`src/rtl/round_sequencer_if.sv`:
```
// Bundles the game-controller signals. The sequencer uses the master modport and the
// surrounding switches, random source, score path and tone block use the slave modport.
interface round_sequencer_if;
  logic       start;
  logic [1:0] gameMode;
  logic [3:0] userGuess;
  logic [3:0] randValue;
  logic       rand_valid;
  logic       snd_ack;

  logic       rand_req;
  logic [1:0] mode_sel;
  logic       guess_window;
  logic       score_we;
  logic       score_hit;
  logic       snd_req;
  logic       snd_sel;
  logic [3:0] round_num;
  logic       game_done;
  logic       busy;

  modport master (
    input  start, gameMode, userGuess, randValue, rand_valid, snd_ack,
    output rand_req, mode_sel, guess_window, score_we, score_hit,
           snd_req, snd_sel, round_num, game_done, busy
  );

  modport slave (
    output start, gameMode, userGuess, randValue, rand_valid, snd_ack,
    input  rand_req, mode_sel, guess_window, score_we, score_hit,
           snd_req, snd_sel, round_num, game_done, busy
  );
endinterface

```
`src/rtl/round_sequencer.sv`:
```
// Sequences one guessing game: fetch a target, time the guess window, judge,
// strobe the score counters and hold the feedback tone request.
//
// state   | meaning
// --------+----------------------------------------------------------
// S_IDLE  | waiting for start; mode_sel latched on exit
// S_FETCH | rand_req high until rand_valid delivers the target
// S_PLAY  | guess window open for ROUND_TICKS cycles
// S_JUDGE | single cycle: score_we strobe with hit/miss
// S_SOUND | tone request until ack, at least FEEDBACK_TICKS cycles
// S_DONE  | game over; leaves when start drops
module round_sequencer #(
  parameter int ROUND_TICKS    = 500_000_000,
  parameter int FEEDBACK_TICKS = 50_000_000,
  parameter int NUM_ROUNDS     = 10,
  parameter int CNT_W          = 32
) (
  input  logic              clock,
  input  logic              reset,
  round_sequencer_if.master bus
);

  typedef enum logic [2:0] {
    S_IDLE  = 3'd0,
    S_FETCH = 3'd1,
    S_PLAY  = 3'd2,
    S_JUDGE = 3'd3,
    S_SOUND = 3'd4,
    S_DONE  = 3'd5
  } state_t;

  localparam logic [CNT_W-1:0] ROUND_LAST = CNT_W'(ROUND_TICKS - 1);
  localparam logic [CNT_W-1:0] FB_LAST    = CNT_W'(FEEDBACK_TICKS - 1);
  localparam logic [CNT_W-1:0] TIMER_MAX  = '1;
  localparam logic [3:0]       LAST_ROUND = 4'(NUM_ROUNDS - 1);
  localparam logic [3:0]       END_ROUND  = 4'(NUM_ROUNDS);

  state_t           state, state_nxt;
  logic [CNT_W-1:0] timer, timer_nxt;
  logic [3:0]       target, target_nxt;
  logic [3:0]       guess_latch, guess_nxt;
  logic [1:0]       mode_q, mode_nxt;
  logic [3:0]       round_q, round_nxt;
  logic             sel_q, sel_nxt;
  logic             ack_seen, ack_nxt;
  logic             ack_now;

  logic rand_req_q, window_q, we_q, hit_q, snd_req_q, done_q, busy_q;

  assign ack_now = ack_seen | bus.snd_ack;

  always_comb begin
    state_nxt  = state;
    timer_nxt  = (timer == TIMER_MAX) ? timer : timer + CNT_W'(1);
    target_nxt = target;
    guess_nxt  = guess_latch;
    mode_nxt   = mode_q;
    round_nxt  = round_q;
    sel_nxt    = sel_q;
    ack_nxt    = ack_seen;

    unique case (state)
      S_IDLE: begin
        if (bus.start) begin
          mode_nxt  = (bus.gameMode == 2'b00) ? 2'b01 : bus.gameMode;
          round_nxt = 4'd0;
          state_nxt = S_FETCH;
        end
      end
      S_FETCH: begin
        if (!bus.start) begin
          state_nxt = S_IDLE;
        end else if (bus.rand_valid) begin
          target_nxt = bus.randValue;
          timer_nxt  = '0;
          state_nxt  = S_PLAY;
        end
      end
      S_PLAY: begin
        if (!bus.start) begin
          state_nxt = S_IDLE;
        end else if (timer == ROUND_LAST) begin
          guess_nxt = bus.userGuess;
          state_nxt = S_JUDGE;
        end
      end
      S_JUDGE: begin
        // The strobe for this cycle is already out; an abort lands next cycle.
        sel_nxt   = (guess_latch != target);
        timer_nxt = '0;
        ack_nxt   = 1'b0;
        state_nxt = bus.start ? S_SOUND : S_IDLE;
      end
      S_SOUND: begin
        if (!bus.start) begin
          state_nxt = S_IDLE;
        end else begin
          ack_nxt = ack_now;
          if (ack_now && (timer >= FB_LAST)) begin
            if (round_q == LAST_ROUND) begin
              round_nxt = END_ROUND;
              state_nxt = S_DONE;
            end else begin
              round_nxt = round_q + 4'd1;
              state_nxt = S_FETCH;
            end
          end
        end
      end
      S_DONE: begin
        if (!bus.start) state_nxt = S_IDLE;
      end
      default: state_nxt = S_IDLE;
    endcase
  end

  // Outputs are registered from the next-state decode so they line up with state.
  always_ff @(posedge clock) begin
    if (reset) begin
      state       <= S_IDLE;
      timer       <= '0;
      target      <= '0;
      guess_latch <= '0;
      mode_q      <= '0;
      round_q     <= '0;
      sel_q       <= 1'b0;
      ack_seen    <= 1'b0;
      rand_req_q  <= 1'b0;
      window_q    <= 1'b0;
      we_q        <= 1'b0;
      hit_q       <= 1'b0;
      snd_req_q   <= 1'b0;
      done_q      <= 1'b0;
      busy_q      <= 1'b0;
    end else begin
      state       <= state_nxt;
      timer       <= timer_nxt;
      target      <= target_nxt;
      guess_latch <= guess_nxt;
      mode_q      <= mode_nxt;
      round_q     <= round_nxt;
      sel_q       <= sel_nxt;
      ack_seen    <= ack_nxt;
      rand_req_q  <= (state_nxt == S_FETCH);
      window_q    <= (state_nxt == S_PLAY);
      we_q        <= (state_nxt == S_JUDGE);
      hit_q       <= (state_nxt == S_JUDGE) && (guess_nxt == target);
      snd_req_q   <= (state_nxt == S_SOUND) && !ack_nxt;
      done_q      <= (state_nxt == S_DONE);
      busy_q      <= (state_nxt == S_FETCH) || (state_nxt == S_PLAY) ||
                     (state_nxt == S_JUDGE) || (state_nxt == S_SOUND);
    end
  end

  assign bus.rand_req     = rand_req_q;
  assign bus.mode_sel     = mode_q;
  assign bus.guess_window = window_q;
  assign bus.score_we     = we_q;
  assign bus.score_hit    = hit_q;
  assign bus.snd_req      = snd_req_q;
  assign bus.snd_sel      = sel_q;
  assign bus.round_num    = round_q;
  assign bus.game_done    = done_q;
  assign bus.busy         = busy_q;

endmodule

```
`src/flat_wrapper.sv`:
```
// flat-port wrapper written by rule: the top's interface ports become plain ports
module round_sequencer_flat 
#(
  parameter int ROUND_TICKS    = 500_000_000,
  parameter int FEEDBACK_TICKS = 50_000_000,
  parameter int NUM_ROUNDS     = 10,
  parameter int CNT_W          = 32
)
  (clock, reset, bus_start, bus_gameMode, bus_userGuess, bus_randValue, bus_rand_valid, bus_snd_ack, bus_rand_req, bus_mode_sel, bus_guess_window, bus_score_we, bus_score_hit, bus_snd_req, bus_snd_sel, bus_round_num, bus_game_done, bus_busy);
  round_sequencer_if bus_i ();
  input  logic clock;
  input  logic reset;
  input wire logic [$bits(bus_i.start)-1:0] bus_start;
  input wire logic [$bits(bus_i.gameMode)-1:0] bus_gameMode;
  input wire logic [$bits(bus_i.userGuess)-1:0] bus_userGuess;
  input wire logic [$bits(bus_i.randValue)-1:0] bus_randValue;
  input wire logic [$bits(bus_i.rand_valid)-1:0] bus_rand_valid;
  input wire logic [$bits(bus_i.snd_ack)-1:0] bus_snd_ack;
  output wire logic [$bits(bus_i.rand_req)-1:0] bus_rand_req;
  output wire logic [$bits(bus_i.mode_sel)-1:0] bus_mode_sel;
  output wire logic [$bits(bus_i.guess_window)-1:0] bus_guess_window;
  output wire logic [$bits(bus_i.score_we)-1:0] bus_score_we;
  output wire logic [$bits(bus_i.score_hit)-1:0] bus_score_hit;
  output wire logic [$bits(bus_i.snd_req)-1:0] bus_snd_req;
  output wire logic [$bits(bus_i.snd_sel)-1:0] bus_snd_sel;
  output wire logic [$bits(bus_i.round_num)-1:0] bus_round_num;
  output wire logic [$bits(bus_i.game_done)-1:0] bus_game_done;
  output wire logic [$bits(bus_i.busy)-1:0] bus_busy;
  assign bus_i.start = bus_start;
  assign bus_i.gameMode = bus_gameMode;
  assign bus_i.userGuess = bus_userGuess;
  assign bus_i.randValue = bus_randValue;
  assign bus_i.rand_valid = bus_rand_valid;
  assign bus_i.snd_ack = bus_snd_ack;
  assign bus_rand_req = bus_i.rand_req;
  assign bus_mode_sel = bus_i.mode_sel;
  assign bus_guess_window = bus_i.guess_window;
  assign bus_score_we = bus_i.score_we;
  assign bus_score_hit = bus_i.score_hit;
  assign bus_snd_req = bus_i.snd_req;
  assign bus_snd_sel = bus_i.snd_sel;
  assign bus_round_num = bus_i.round_num;
  assign bus_game_done = bus_i.game_done;
  assign bus_busy = bus_i.busy;
  round_sequencer #(.ROUND_TICKS(ROUND_TICKS), .FEEDBACK_TICKS(FEEDBACK_TICKS), .NUM_ROUNDS(NUM_ROUNDS), .CNT_W(CNT_W)) u_core (.clock(clock), .reset(reset), .bus(bus_i));
endmodule
```
`config.mk`:
```
export PLATFORM = asap7
export DESIGN_NAME = round_sequencer_flat
export DESIGN_NICKNAME = d
export VERILOG_FILES = /design/src/rtl/round_sequencer_if.sv /design/src/rtl/round_sequencer.sv /design/src/flat_wrapper.sv
export SDC_FILE = /design/constraint.sdc
export NUM_CORES = 1
export LEC_CHECK = 0
export BUFFER_PORTS_ARGS = -buffer_cell BUFx2_ASAP7_75t_R
export CAP_MARGIN = 40
export CORE_MARGIN = 1
export CORE_UTILIZATION = 55
export CORNER = BC
export CTS_BUF_LIST = BUFx8_ASAP7_75t_R
export DETAILED_ROUTE_END_ITERATION = 8
export PLACE_DENSITY = 0.76
export SYNTH_ARGS = -nofsm -noshare
export SYNTH_HDL_FRONTEND = slang
export SYNTH_SLANG_ARGS = --single-unit
```
`constraint.sdc`:
```
# times in ps, capacitances in fF
create_clock -name clock -period 810 [get_ports clock]
set_input_delay 81 -clock clock [delete_from_list [all_inputs] [get_ports clock]]
set_output_delay 81 -clock clock [all_outputs]
set_load 2 [all_outputs]
```
# Word level (Yosys, flattened, before mapping)
# Cells that the tools add are included.
[classes]
n_addsub = 2
magnitude_cmp = 1
eq_ne = 18
muxes = 26
n_bitwise = 1
reduce_logical = 13
[ops]
columns = ["operator", "n"]
rows = [
  ["$mux W32", 3],
  ["$pmux W32 S2", 1],
  ["$add A32 B1 Y32 const B", 1],
  ["$eq A32 B29 Y1 const B", 1],
  ["$eq A32 B32 Y1 const B", 1],
  ["$ge A32 B26 Y1 const B", 1],
  ["$mux W3", 10],
  ["$mux W4", 7],
  ["$pmux W3 S6", 1],
  ["$eq A3 B2 Y1 const B", 4],
  ["$eq A3 B3 Y1 const B", 4],
  ["$pmux W4 S2", 1],
  ["$eq A3 B1 Y1 const B", 2],
  ["$add A4 B1 Y4 const B", 1],
  ["$eq A4 B4 Y1", 1],
  ["$eq A4 B4 Y1 const B", 1],
  ["$ne A2 B2 Y1 const B", 2],
  ["$ne A4 B4 Y1", 1],
  ["$reduce_and A4 Y1", 1],
  ["$logic_and A1 B1 Y1", 3],
  ["$logic_not A3 Y1", 1],
  ["$logic_or A1 B1 Y1", 3],
  ["$reduce_and A3 Y1", 1],
  ["$logic_not A2 Y1", 1],
  ["8 further kinds", 8],
]
[word_totals]
register_bits = 58
in_bits = 15
output_inout_bits = 14
wordCells = 76

# Longest topological paths before layout
# Gate-level depths: netlist of run 1.
[logic_depth]
ltp_word = 9
ltp_mapped = 9
depth_no_buf = 7

# Least setup slack after synthesis of run 1
# Ideal clock, no wire load.
[synth_timing]
kind = "register to register"
from = "register u_core.timer[1]"
to = "register u_core.timer[30]"
setup_ps = 14.9
arrival_time_ps = 251.1
required_time_ps = 795.1
path_slack_ps = 544.0
stages_incl_launch_ff = 9
n_path_buf = 1
period_less_slack_ps = 266.0
path_cell_list = "DFFHQNx1 -> OR5x1 -> OR3x2 -> OR4x1 -> OR3x1 -> BUFx6f -> OR3x1 -> XOR2x2 -> AND2x4"
[synth_via]
elab_chain_cells = 5
word_cells_on_any_way = 6
cone_classes = "1 x add/sub; 1 x eq/ne; 4 x mux"
[synth_rtl]
columns = ["item", "line", "text"]
rows = [
  ["from (decl)", "round_sequencer.sv:39", "logic [CNT_W-1:0] timer, timer_nxt;"],
  ["from (signal assigned)", "round_sequencer.sv:137", "timer <= timer_nxt;"],
  ["$add A32 B1 Y32 or $eq A32 B32 Y1 (tied branches)", "round_sequencer.sv:54", "timer_nxt = (timer == TIMER_MAX) ? timer : timer + CNT_W'(1);"],
  ["$mux W32 (*)", "round_sequencer.sv:54", ""],
  ["$mux W32", "round_sequencer.sv:73", "end else if (bus.rand_valid) begin"],
  ["$mux W32", "round_sequencer.sv:71", "if (!bus.start) begin"],
  ["$pmux W32 S2 (*)", "round_sequencer.sv:62", "unique case (state)"],
]
# Every way passes the cells marked *; elsewhere a longest branch is shown, timed or not.
# A chain may end at the register's enable or synchronous reset.

# Worst setup path in the final report of run 1
# Ends and elaborated chain as after synthesis.

==> impl_results.md, run 1 <==
* Outcome: finished, final reports clean
* Adder-cell area share of the yosys netlist at 0
* Congestion Overflow GR at 0
* Compound-gate portion of the synthesized area at 0.1462
* Post-Syn Area at between 40 and 50 µm²
* Initial Utilization at 0.5720
* Seq cells post-synth at 58
* Max-cap violation count at 0
* Number of nets in the layout at 379
* Dominant synthesized flop cell: DFFHQNx1
* Place WS at 507.0 ps
* Via count at about 3000
* Power Total at about 0.00024 W
* XOR/XNOR share of the synthesized area at 0.06962
* ANT cells at 0
* H-tree depth at 3
* Final Cycle Share at 0.3424
* Worst Skew at 3.297 ps
* Routed length on M2 at approximately 300 µm
* Core area at between 70 and 80 µm²
* M2 Resource Use GR at 0.1744
* I/O pin count at 29
* Layer with the highest usage: M2
* Synth top area cells: DFFHQNx1 (39%), XOR2x2 (5.5%), AND3x1 (4.8%), NAND2x1 (4.8%), AND2x2 (4.6%)
* Wirelength, routed at about 740 µm
* Clock Latency Late Sink at 40 ps
* Vias per cell at between 6 and 7
* Post-route setup TNS at 0 ps
* Pleak at about 31 nW
* Antenna-violating nets left at 0
* Worst setup margin at between 500 and 600 ps
* Fin crit period at between 200 and 300 ps
* Top post-synthesis cells by count: DFFHQNx1 (58), INVx1 (37), AND3x1 (24), NAND2x1 (24), AND2x2 (23)
* Mapped Cells at approximately 340
* CTS sink cnt at 58
* Syn nets at 354
* Filler cell count at a little over 400
* Detailed Routing Iterations Pass 1 at 2
* Post-DP HPWL at between 500 and 600 µm
* Vias in the first global route at about 2800
* Root Buffer: BUFx8
* Synth top area share at 0.3864
* Power Density at slightly below 5000 nW/µm²
* Post-synthesis sequential area ratio at 0.3864
* Number of I/O port buffers at 28
* Yosys warns at 1
* WL/cell at 1.716 µm
* Drt initial violations at 91
* Largest family of logic cells by synthesized area: simple AND/OR/NAND/NOR gates
* CP Capture Type: register
* Worst EP arrival at between 300 and 400 ps
* Post-CTS Setup Bufs at 0
* HP Class: reg -> reg
* Synth Area per Inst at about 0.13 µm²
* CP max FO at 7
* CP Launch Type: register
* Placer congestion estimate at 0.5478
* Largest net degree at the start of global routing at 33
* WHS at around 47 ps
* WL M3 at about 370 µm
* Clk buf depth at 2
* CTS-repair resized insts at 0
* RSZ-0062 raised after global routing: false
* Distinct cells, synth at 31
* Area grow syn2layout at 11.89%
* Setup CP Type: reg -> reg
* FFs w/ async S/R, synth at 0
* CTS buffer count at 9
* Top cell type by total area after synthesis: DFFHQNx1
* Height of the chip at approximately 11 µm
* Most numerous cell in the Yosys netlist: DFFHQNx1
* Max VDD drop at 2.266 mV
* First-pass GRT wire length at between 1 and 1.5 mm
* GRT M3 Usage at 0.1618
* Drt drc at 0
* Critical Path RT at roughly 840 ps
* Final hold vios at 0
* Die Area at approximately 120 µm²
* CTS tree: done
* Max-slew violations at 0
* GR Util M4 at 0.02792
* CTS hold repair buffers at 0
* Worst slew pin tran at ~170 ps
* Simple-Gate Fraction of Synth Area at 0.3358
* Setup-failing EPs final at 0
* Routed wl M4 at roughly 46 µm
* F_max at ~3600 MHz
* # rows at 32
* Reg clk slew, reported paths at between 10 and 15 ps
* Layout cell share with drive strength beyond 1 at 0.3496
* Rel. slew slack at 0.4817
* Total Routing Usage GR at 0.07937
* Die Wd at 10.92 µm
==> through the flow <==
stage	instances	instance area, µm²	utilization
2_1_floorplan	339	43.77	-
4_1_cts	433	48.97	0.6401
3_3_place_gp	417	46.58	0.6088
5_1_grt	433	48.97	0.6401
3_5_place_dp	417	46.58	0.6088
6_report	433	48.97	0.6401
==> metal layers <==
layer / vias to the layer above / share of wire
M1: 1219 / -
M2: 1614 / 0.41
M3: 133 / 0.50
M4: 26 / 0.062
M5: 0 / 0.026
M6: 0 / 0
M7: - / 0
==> where the power goes <==
part | internal (W) | switching, W | total [W]
clock network | 0.0000688 | 0.0000437 | 0.000112
logic | 0.00000695 | 0.00000694 | 0.0000139
registers | 0.000110 | 0.00000177 | 0.000112
total | 0.000186 | 0.0000524 | 0.000239
==> worst max-delay path, cell delays in order, from the launching register on <==
cell and delay [ps]:
DFFHQNx1 47, OR5x1 44, OR3x2 35, OR4x1 30
OR3x1 38, OR3x1 32, XOR2x2 28, AND2x4 13
==> registers in the layout, indices dropped and copies added, names as in the netlist, 2 cells and up <==
signal                count
u_core.bus.round_num      4
u_core.target             4
u_core.guess_latch        4
u_core.state              3
u_core.timer             32
u_core.bus.mode_sel       2
==> cell families after synthesis <==
family,Yosys count
xor+xnor,19
flops,58
compound gates,56
simple gates,155
buf+inv,51
==> final timing paths <==
kind | startpoint | to | slack [ps] | cells past startpoint
setup / recovery | u_core.timer[1] | u_core.timer[30] | 533 | 7
hold / removal | u_core.timer[7] | u_core.timer[7] | 47 | 2
setup reg to reg | u_core.timer[1] | u_core.timer[30] | 533 | 7
hold reg to reg | u_core.timer[7] | u_core.timer[7] | 47 | 2
==> cell usage in the layout, fill, tap and decap left out, drive strengths merged <==
cell     n
OAI21   10
AOI22    2
OR2     12
INV     41
AND2    24
OA22     1
OA31     1
AO21    11
AND4     7
XNOR2    4
OR5      6
AO211    1
NOR2    14
OA21    13
NOR3     3
OR4     10
XOR2    15
BUF     40
AND5     7
AO22     1
NAND3    3
AND3    24
OR3     21
AOI211   1
OA211   13
NAND2   24
DFFHQN  58
AOI21    2
==> layout make-up <==
class                      count  area, µm²  area share
sequential                    58      16.91      0.3453
timing repair buffer          28      2.041     0.04168
clock buffer                  12      2.100     0.04287
multi-input combinational    230      24.14      0.4930
tap                           64      1.866     0.03811
clock inverter                 4     0.2916    0.005954
inverter                      37      1.618     0.03305
Power figures use the tool's default switching activity.
==> inputs of run 2 (changes only) <==
--- a/config.mk
+++ b/config.mk
@@ -12,7 +12,7 @@
 export CORNER = BC
 export CTS_BUF_LIST = BUFx8_ASAP7_75t_R
 export DETAILED_ROUTE_END_ITERATION = 8
-export PLACE_DENSITY = 0.76
+export PLACE_DENSITY = 0.79
 export SYNTH_ARGS = -nofsm -noshare
 export SYNTH_HDL_FRONTEND = slang
 export SYNTH_SLANG_ARGS = --single-unit
==> constraint.sdc (replaced) <==
# times in ps, capacitances in fF
create_clock -name clock -period 241 [get_ports clock]
set_input_delay 24.1 -clock clock [delete_from_list [all_inputs] [get_ports clock]]
set_output_delay 24.1 -clock clock [all_outputs]
set_load 2 [all_outputs]
==> impl_results.md, run 2 (same netlist as run 1, synthesis figures left out) <==
* Outcome: finished, final reports clean
* Die Area at about 120 µm²
* Post-DP HPWL at around 610 µm
* Total Routing Usage GR at 0.08419
* Vias in the first global route at 3000
* Largest reg by FF count: u_core.timer
* Max FFs per register at 32
* CTS buffer count at 9
* CTS sink cnt at between 50 and 60
* Post-route setup TNS at 0 ps
* Worst Skew at 1.938 ps
* Post-CTS Setup Bufs at 0
* CP Capture Type: register
* Filler cell count at approximately 390
* Area grow syn2layout at 21.99%
* WL/cell at approximately 1.6 µm
* Pleak at around 38 nW
* Height of the chip at between 10 and 15 µm
* Storage cell area at roughly 17 µm²
* Die Wd at approximately 11 µm
* RSZ-0062 raised after global routing: false
* Final hold vios at 0
* Critical Path RT at about 270 ps
* Hold path depth at 2
* Root Buffer: BUFx8
* Largest net degree at the start of global routing at 20
* H-tree depth at 3
* Wirelength, routed at approximately 800 µm
* Core area at between 70 and 80 µm²
* Reg2Reg Depth at 7
* Commonest non-fill, non-tap cell in the layout: DFFHQNx1
* Power Density at 15130 nW/µm²
* Area of the multi-input gates at about 24 µm²
* M2 Resource Use GR at 0.1830
* First-pass GRT wire length at 1.324 mm
* Antenna-violating nets left at 0
* I/O pin count at 29
* Fin crit period at 237.0 ps
* Power Total at slightly above 0.0008 W
* Clk buf depth at 2
* Max-slew violations at 0
* Initial Utilization at 0.5720
* Worst slew pin tran at about 54 ps
* Setup-failing EPs final at 0
* Detailed Routing Iterations Pass 1 at 4
* Clock Latency Late Sink at 39 ps
* Rel. slew slack at 0.8325
* HP Class: in -> reg
* Layer with the highest usage: M2
* Congestion Overflow GR at 0
* Max VDD drop at between 3 and 4 mV
* Placer congestion estimate at around 0.54
* Drt drc at 0
* Vias per cell at 6.629
* Final Cycle Share at 0.9834
* Reg clk slew, reported paths at between 10 and 15 ps
* GRT M3 Usage at 0.1756
* CTS tree: done
* CP Launch Type: register
* Worst EP arrival at about 270 ps
* GR Util M4 at 0.01828
* Max-cap violation count at 0
* # rows at 32
* Layout cell share with drive strength beyond 1 at 0.4306
* Setup CP Type: reg -> reg
* Drt initial violations at ~100
* Via count at 3195
* Number of I/O port buffers at 28
* Worst reg2reg setup slack at between 4 and 5 ps
* CP max FO at 4
* ANT cells at 0
* Number of nets in the layout at 428
* F_max at around 4200 MHz
* Most frequent cells in the layout: DFFHQNx1 (58), BUFx3 (47), INVx1 (37), BUFx2 (29)
run 2: final cells by class:
type	instances	area share
multi-input combinational	230	0.4539
clock buffer	12	0.03932
timing repair buffer	77	0.1193
sequential	58	0.3168
clock inverter	4	0.005461
tap	64	0.03495
inverter	37	0.03031
run 2: metrics by stage:
stage,worst slack [ps],cells,cell area (µm²),hold WS [ps],util
after floorplan,-20.02,339,43.84,18.83,-
after global placement,3.808,465,50.91,37.89,0.6654
after detailed placement,-0.01887,465,50.91,37.38,0.6654
after CTS,3.145,482,53.38,4.700,0.6976
after global routing,0.009465,482,53.39,4.177,0.6978
final,4.002,482,53.39,5.074,0.6978
run 2: what timing repair did:
action,4_1_cts,5_1_grt
resized for setup,0,1
hold endpoints to repair,2,0
endpoints found under the setup margin,0,1
hold buffers,1,0
run 2: final timing paths:
path / end / start
min: u_core.target[3] / bus_randValue[3]
max: u_core.timer[30] / u_core.timer[3]
min reg2reg: u_core.timer[18] / u_core.timer[17]
max reg2reg: u_core.timer[30] / u_core.timer[3]
run 2: worst max-delay path, cell delays in order, from the launching register on:
cell and delay (ps):
DFFHQNx1 38, OR5x1 38, OR3x2 27, OR4x1 28, OR3x2 29, OR3x1 28, XOR2x2 27, AND2x4 13
run 2: metal layers:
metal,vias up,wire [µm]
M1,1317,-
M2,1694,300
M3,160,395
M4,24,57
M5,0,26
M6,0,0
M7,-,0
run 2: where the power goes:
part	internal, W	switching [W]
sequential	0.000371	0.00000375
clock	0.000231	0.000146
combinational	0.0000284	0.0000268
total	0.000631	0.000177
==> inputs of run 3 (changes only) <==
--- a/config.mk
+++ b/config.mk
@@ -13,6 +13,7 @@
 export CTS_BUF_LIST = BUFx8_ASAP7_75t_R
 export DETAILED_ROUTE_END_ITERATION = 8
 export PLACE_DENSITY = 0.79
+export REMOVE_ABC_BUFFERS = 1
 export SYNTH_ARGS = -nofsm -noshare
 export SYNTH_HDL_FRONTEND = slang
 export SYNTH_SLANG_ARGS = --single-unit
==> impl_results.md, run 3 (same netlist as run 1, synthesis figures left out) <==
* Rel. slew slack at 0.8061
* CP max-delay cell: DFFHQNx1
* Wirelength, routed at between 800 and 900 µm
* Worst Setup SP: u_core.timer[0]
* Reg clk slew, reported paths at between 10 and 15 ps
* Fin crit period at about 230 ps
* CP max FO at 5
* Core area at approximately 77 µm²
* Die Area at 119.2 µm²
* First-pass GRT wire length at approximately 1.4 mm
* Height of the chip at between 10 and 15 µm
* Final Cycle Share at 0.9688
* Critical path buffer and inverter count at 1
* Max FFs per register at 32
* Clk pwr share at 0.450
* Place WS at -0.8095 ps
* Outcome: finished, final reports clean
* Max-cap violation count at 0
* Commonest non-fill, non-tap cell in the layout: DFFHQNx1
* Sw power at 0.0001711 W
* F_max at around 4300 MHz
* Clock Latency Late Sink at just under 40 ps
* Critical Path RT at approximately 270 ps
* Setup CP Type: reg -> reg
* Setup-failing EPs final at 0
* Die Wd at ~11 µm
* Largest reg by FF count: u_core.timer
* Vias in the first global route at approximately 3100
* Root Buffer: BUFx8
* Flop pwr share at 0.479
* Final hold vios at 0
* Antenna-violating nets left at 0
* Hold path depth at 2
* Critical Path Max Stage Delay at approximately 38 ps
* Max-slew violations at 0
* CTS sink cnt at 58
* Reg-to-Reg Start: u_core.timer[0]
* Max VDD drop at 3.871 mV
* Worst path cell trace: OR5x1 -> BUFx3 -> NOR3x2 -> AND4x2 -> AO21x1 -> OA21x2 -> XOR2x2 -> AND5x1
* Reg2Reg Depth at 8
* Worst setup margin at about 7.5 ps
* Power Density at approximately 15000 nW/µm²
* Detailed Routing Iterations Pass 1 at 2
* Via count at around 3200
* Total Routing Usage GR at 0.08683
* Number of nets in the layout at 428
* Drt drc at 0
* I/O pin count at 29
* Storage cell area at roughly 17 µm²
* Worst reg2reg setup slack at ~7.5 ps
* Worst slew pin tran at 62.05 ps
* Congestion Overflow GR at 0
* HP Class: in -> reg
* Post-DP HPWL at approximately 630 µm
* Hold_sp: bus_randValue[1]
* Comb pwr share at 0.071
* CP Capture Type: register
* Vias per cell at slightly below 7
* CTS buffer count at 9
* Area grow syn2layout at 21.69%
* Pleak at roughly 38 nW
* Placer congestion estimate at around 0.55
* Area of the multi-input gates at between 20 and 25 µm²
* Largest net degree at the start of global routing at 20
* Sw frac at 0.2186
* CP Launch Type: register
* Filler cell count at roughly 400
* Layout cell share with drive strength beyond 1 at 0.4258
* Worst Skew at about 2 ps
* Placed Area at slightly above 50 µm²
* Levels on crit path at 8
* H-tree depth at 3
* Most frequent cells in the layout: DFFHQNx1 (58), BUFx3 (47), INVx1 (40), BUFx2 (29)
* Internal power at around 0.0006 W
* WL/cell at about 1.7 µm
* Hold EP: u_core.target[1]
* Initial Utilization at 0.5720
* CTS tree: done
* Number of I/O port buffers at 28
* Post-route cell area at between 50 and 60 µm²
* Worst EP arrival at ~260 ps
* Drt initial violations at 94
* CP delay by family, top: simple AND/OR/NAND/NOR gates
* # rows at 32
* Reg-to-Reg End: u_core.bus.score_hit
* ANT cells at 0
* Clk buf depth at 2
run 3: cell types whose count changed in the layout (fill, tap and decap cells not counted), sizes merged:
cell	change
BUF	-1
INV	+1
run 3: cell type report:
class | count | share of cell area
clock buffer | 11 | 0.03613
clock inverter | 5 | 0.004927
inverter | 37 | 0.03039
multi-input combinational | 230 | 0.4563
sequential | 58 | 0.3175
tap | 64 | 0.03504
timing repair buffer | 77 | 0.1196
run 3: stage by stage:
step / util / power (W) / TNS (ps) / cells / hold slack [ps]
after floorplan: - / 0.0004204 / -66.70 / 325 / 18.83
after global placement: 0.6633 / 0.0004403 / 0 / 464 / 37.52
after detailed placement: 0.6633 / 0.0004407 / -0.9285 / 464 / 36.95
after CTS: 0.6928 / 0.0007826 / 0 / 481 / 4.480
after global routing: 0.6961 / 0.0007969 / -1.247 / 482 / 3.403
final: 0.6961 / 0.0007825 / 0 / 482 / 4.227
run 3: power groups by stage:
| stage | Sequential (W) | Combinational, W | Clock, W |
|---|---|---|---|
| 2_1_floorplan | 0.000387 | 0.0000333 | 0 |
| 3_3_place_gp | 0.000385 | 0.0000550 | 0 |
| 3_5_place_dp | 0.000385 | 0.0000553 | 0 |
| 4_1_cts | 0.000375 | 0.0000558 | 0.000352 |
| 5_1_grt | 0.000375 | 0.0000582 | 0.000364 |
| 6_report | 0.000375 | 0.0000557 | 0.000352 |
run 3: worst max path at each step:
stage	endpoint	slack, ps
5_1_grt	u_core.bus.score_hit	-1
3_5_place_dp	u_core.bus.score_hit	-0.8
3_3_place_gp	u_core.bus.score_hit	1
2_1_floorplan	u_core.timer[30]	-25
4_1_cts	u_core.bus.score_hit	2
6_report	u_core.bus.score_hit	8
run 3: routing by layer:
metal	GRT usage	routed length [µm]	vias up
M5	0.03244	21	0
M2	0.1889	316	1762
M3	0.1777	415	141
M4	0.02393	68	23
M1	-	-	1316
M6	0	0	0
M7	0	0	-
run 3: timing repair:
item / in CTS / in global routing
setup buffers: 0 / 1
endpoints found under the hold margin: 2 / 0
setup endpoints to repair: 0 / 2
resized for setup: 0 / 3
hold buffers: 1 / 0
run 3: worst reg2reg max path, stage by stage (launching register included):
cell and delay, ps:
DFFHQNx1 38, OR5x1 37, BUFx3 18, NOR3x2 12, AND4x2 33, AO21x1 16, OA21x2 17, XOR2x2 24
AND5x1 29
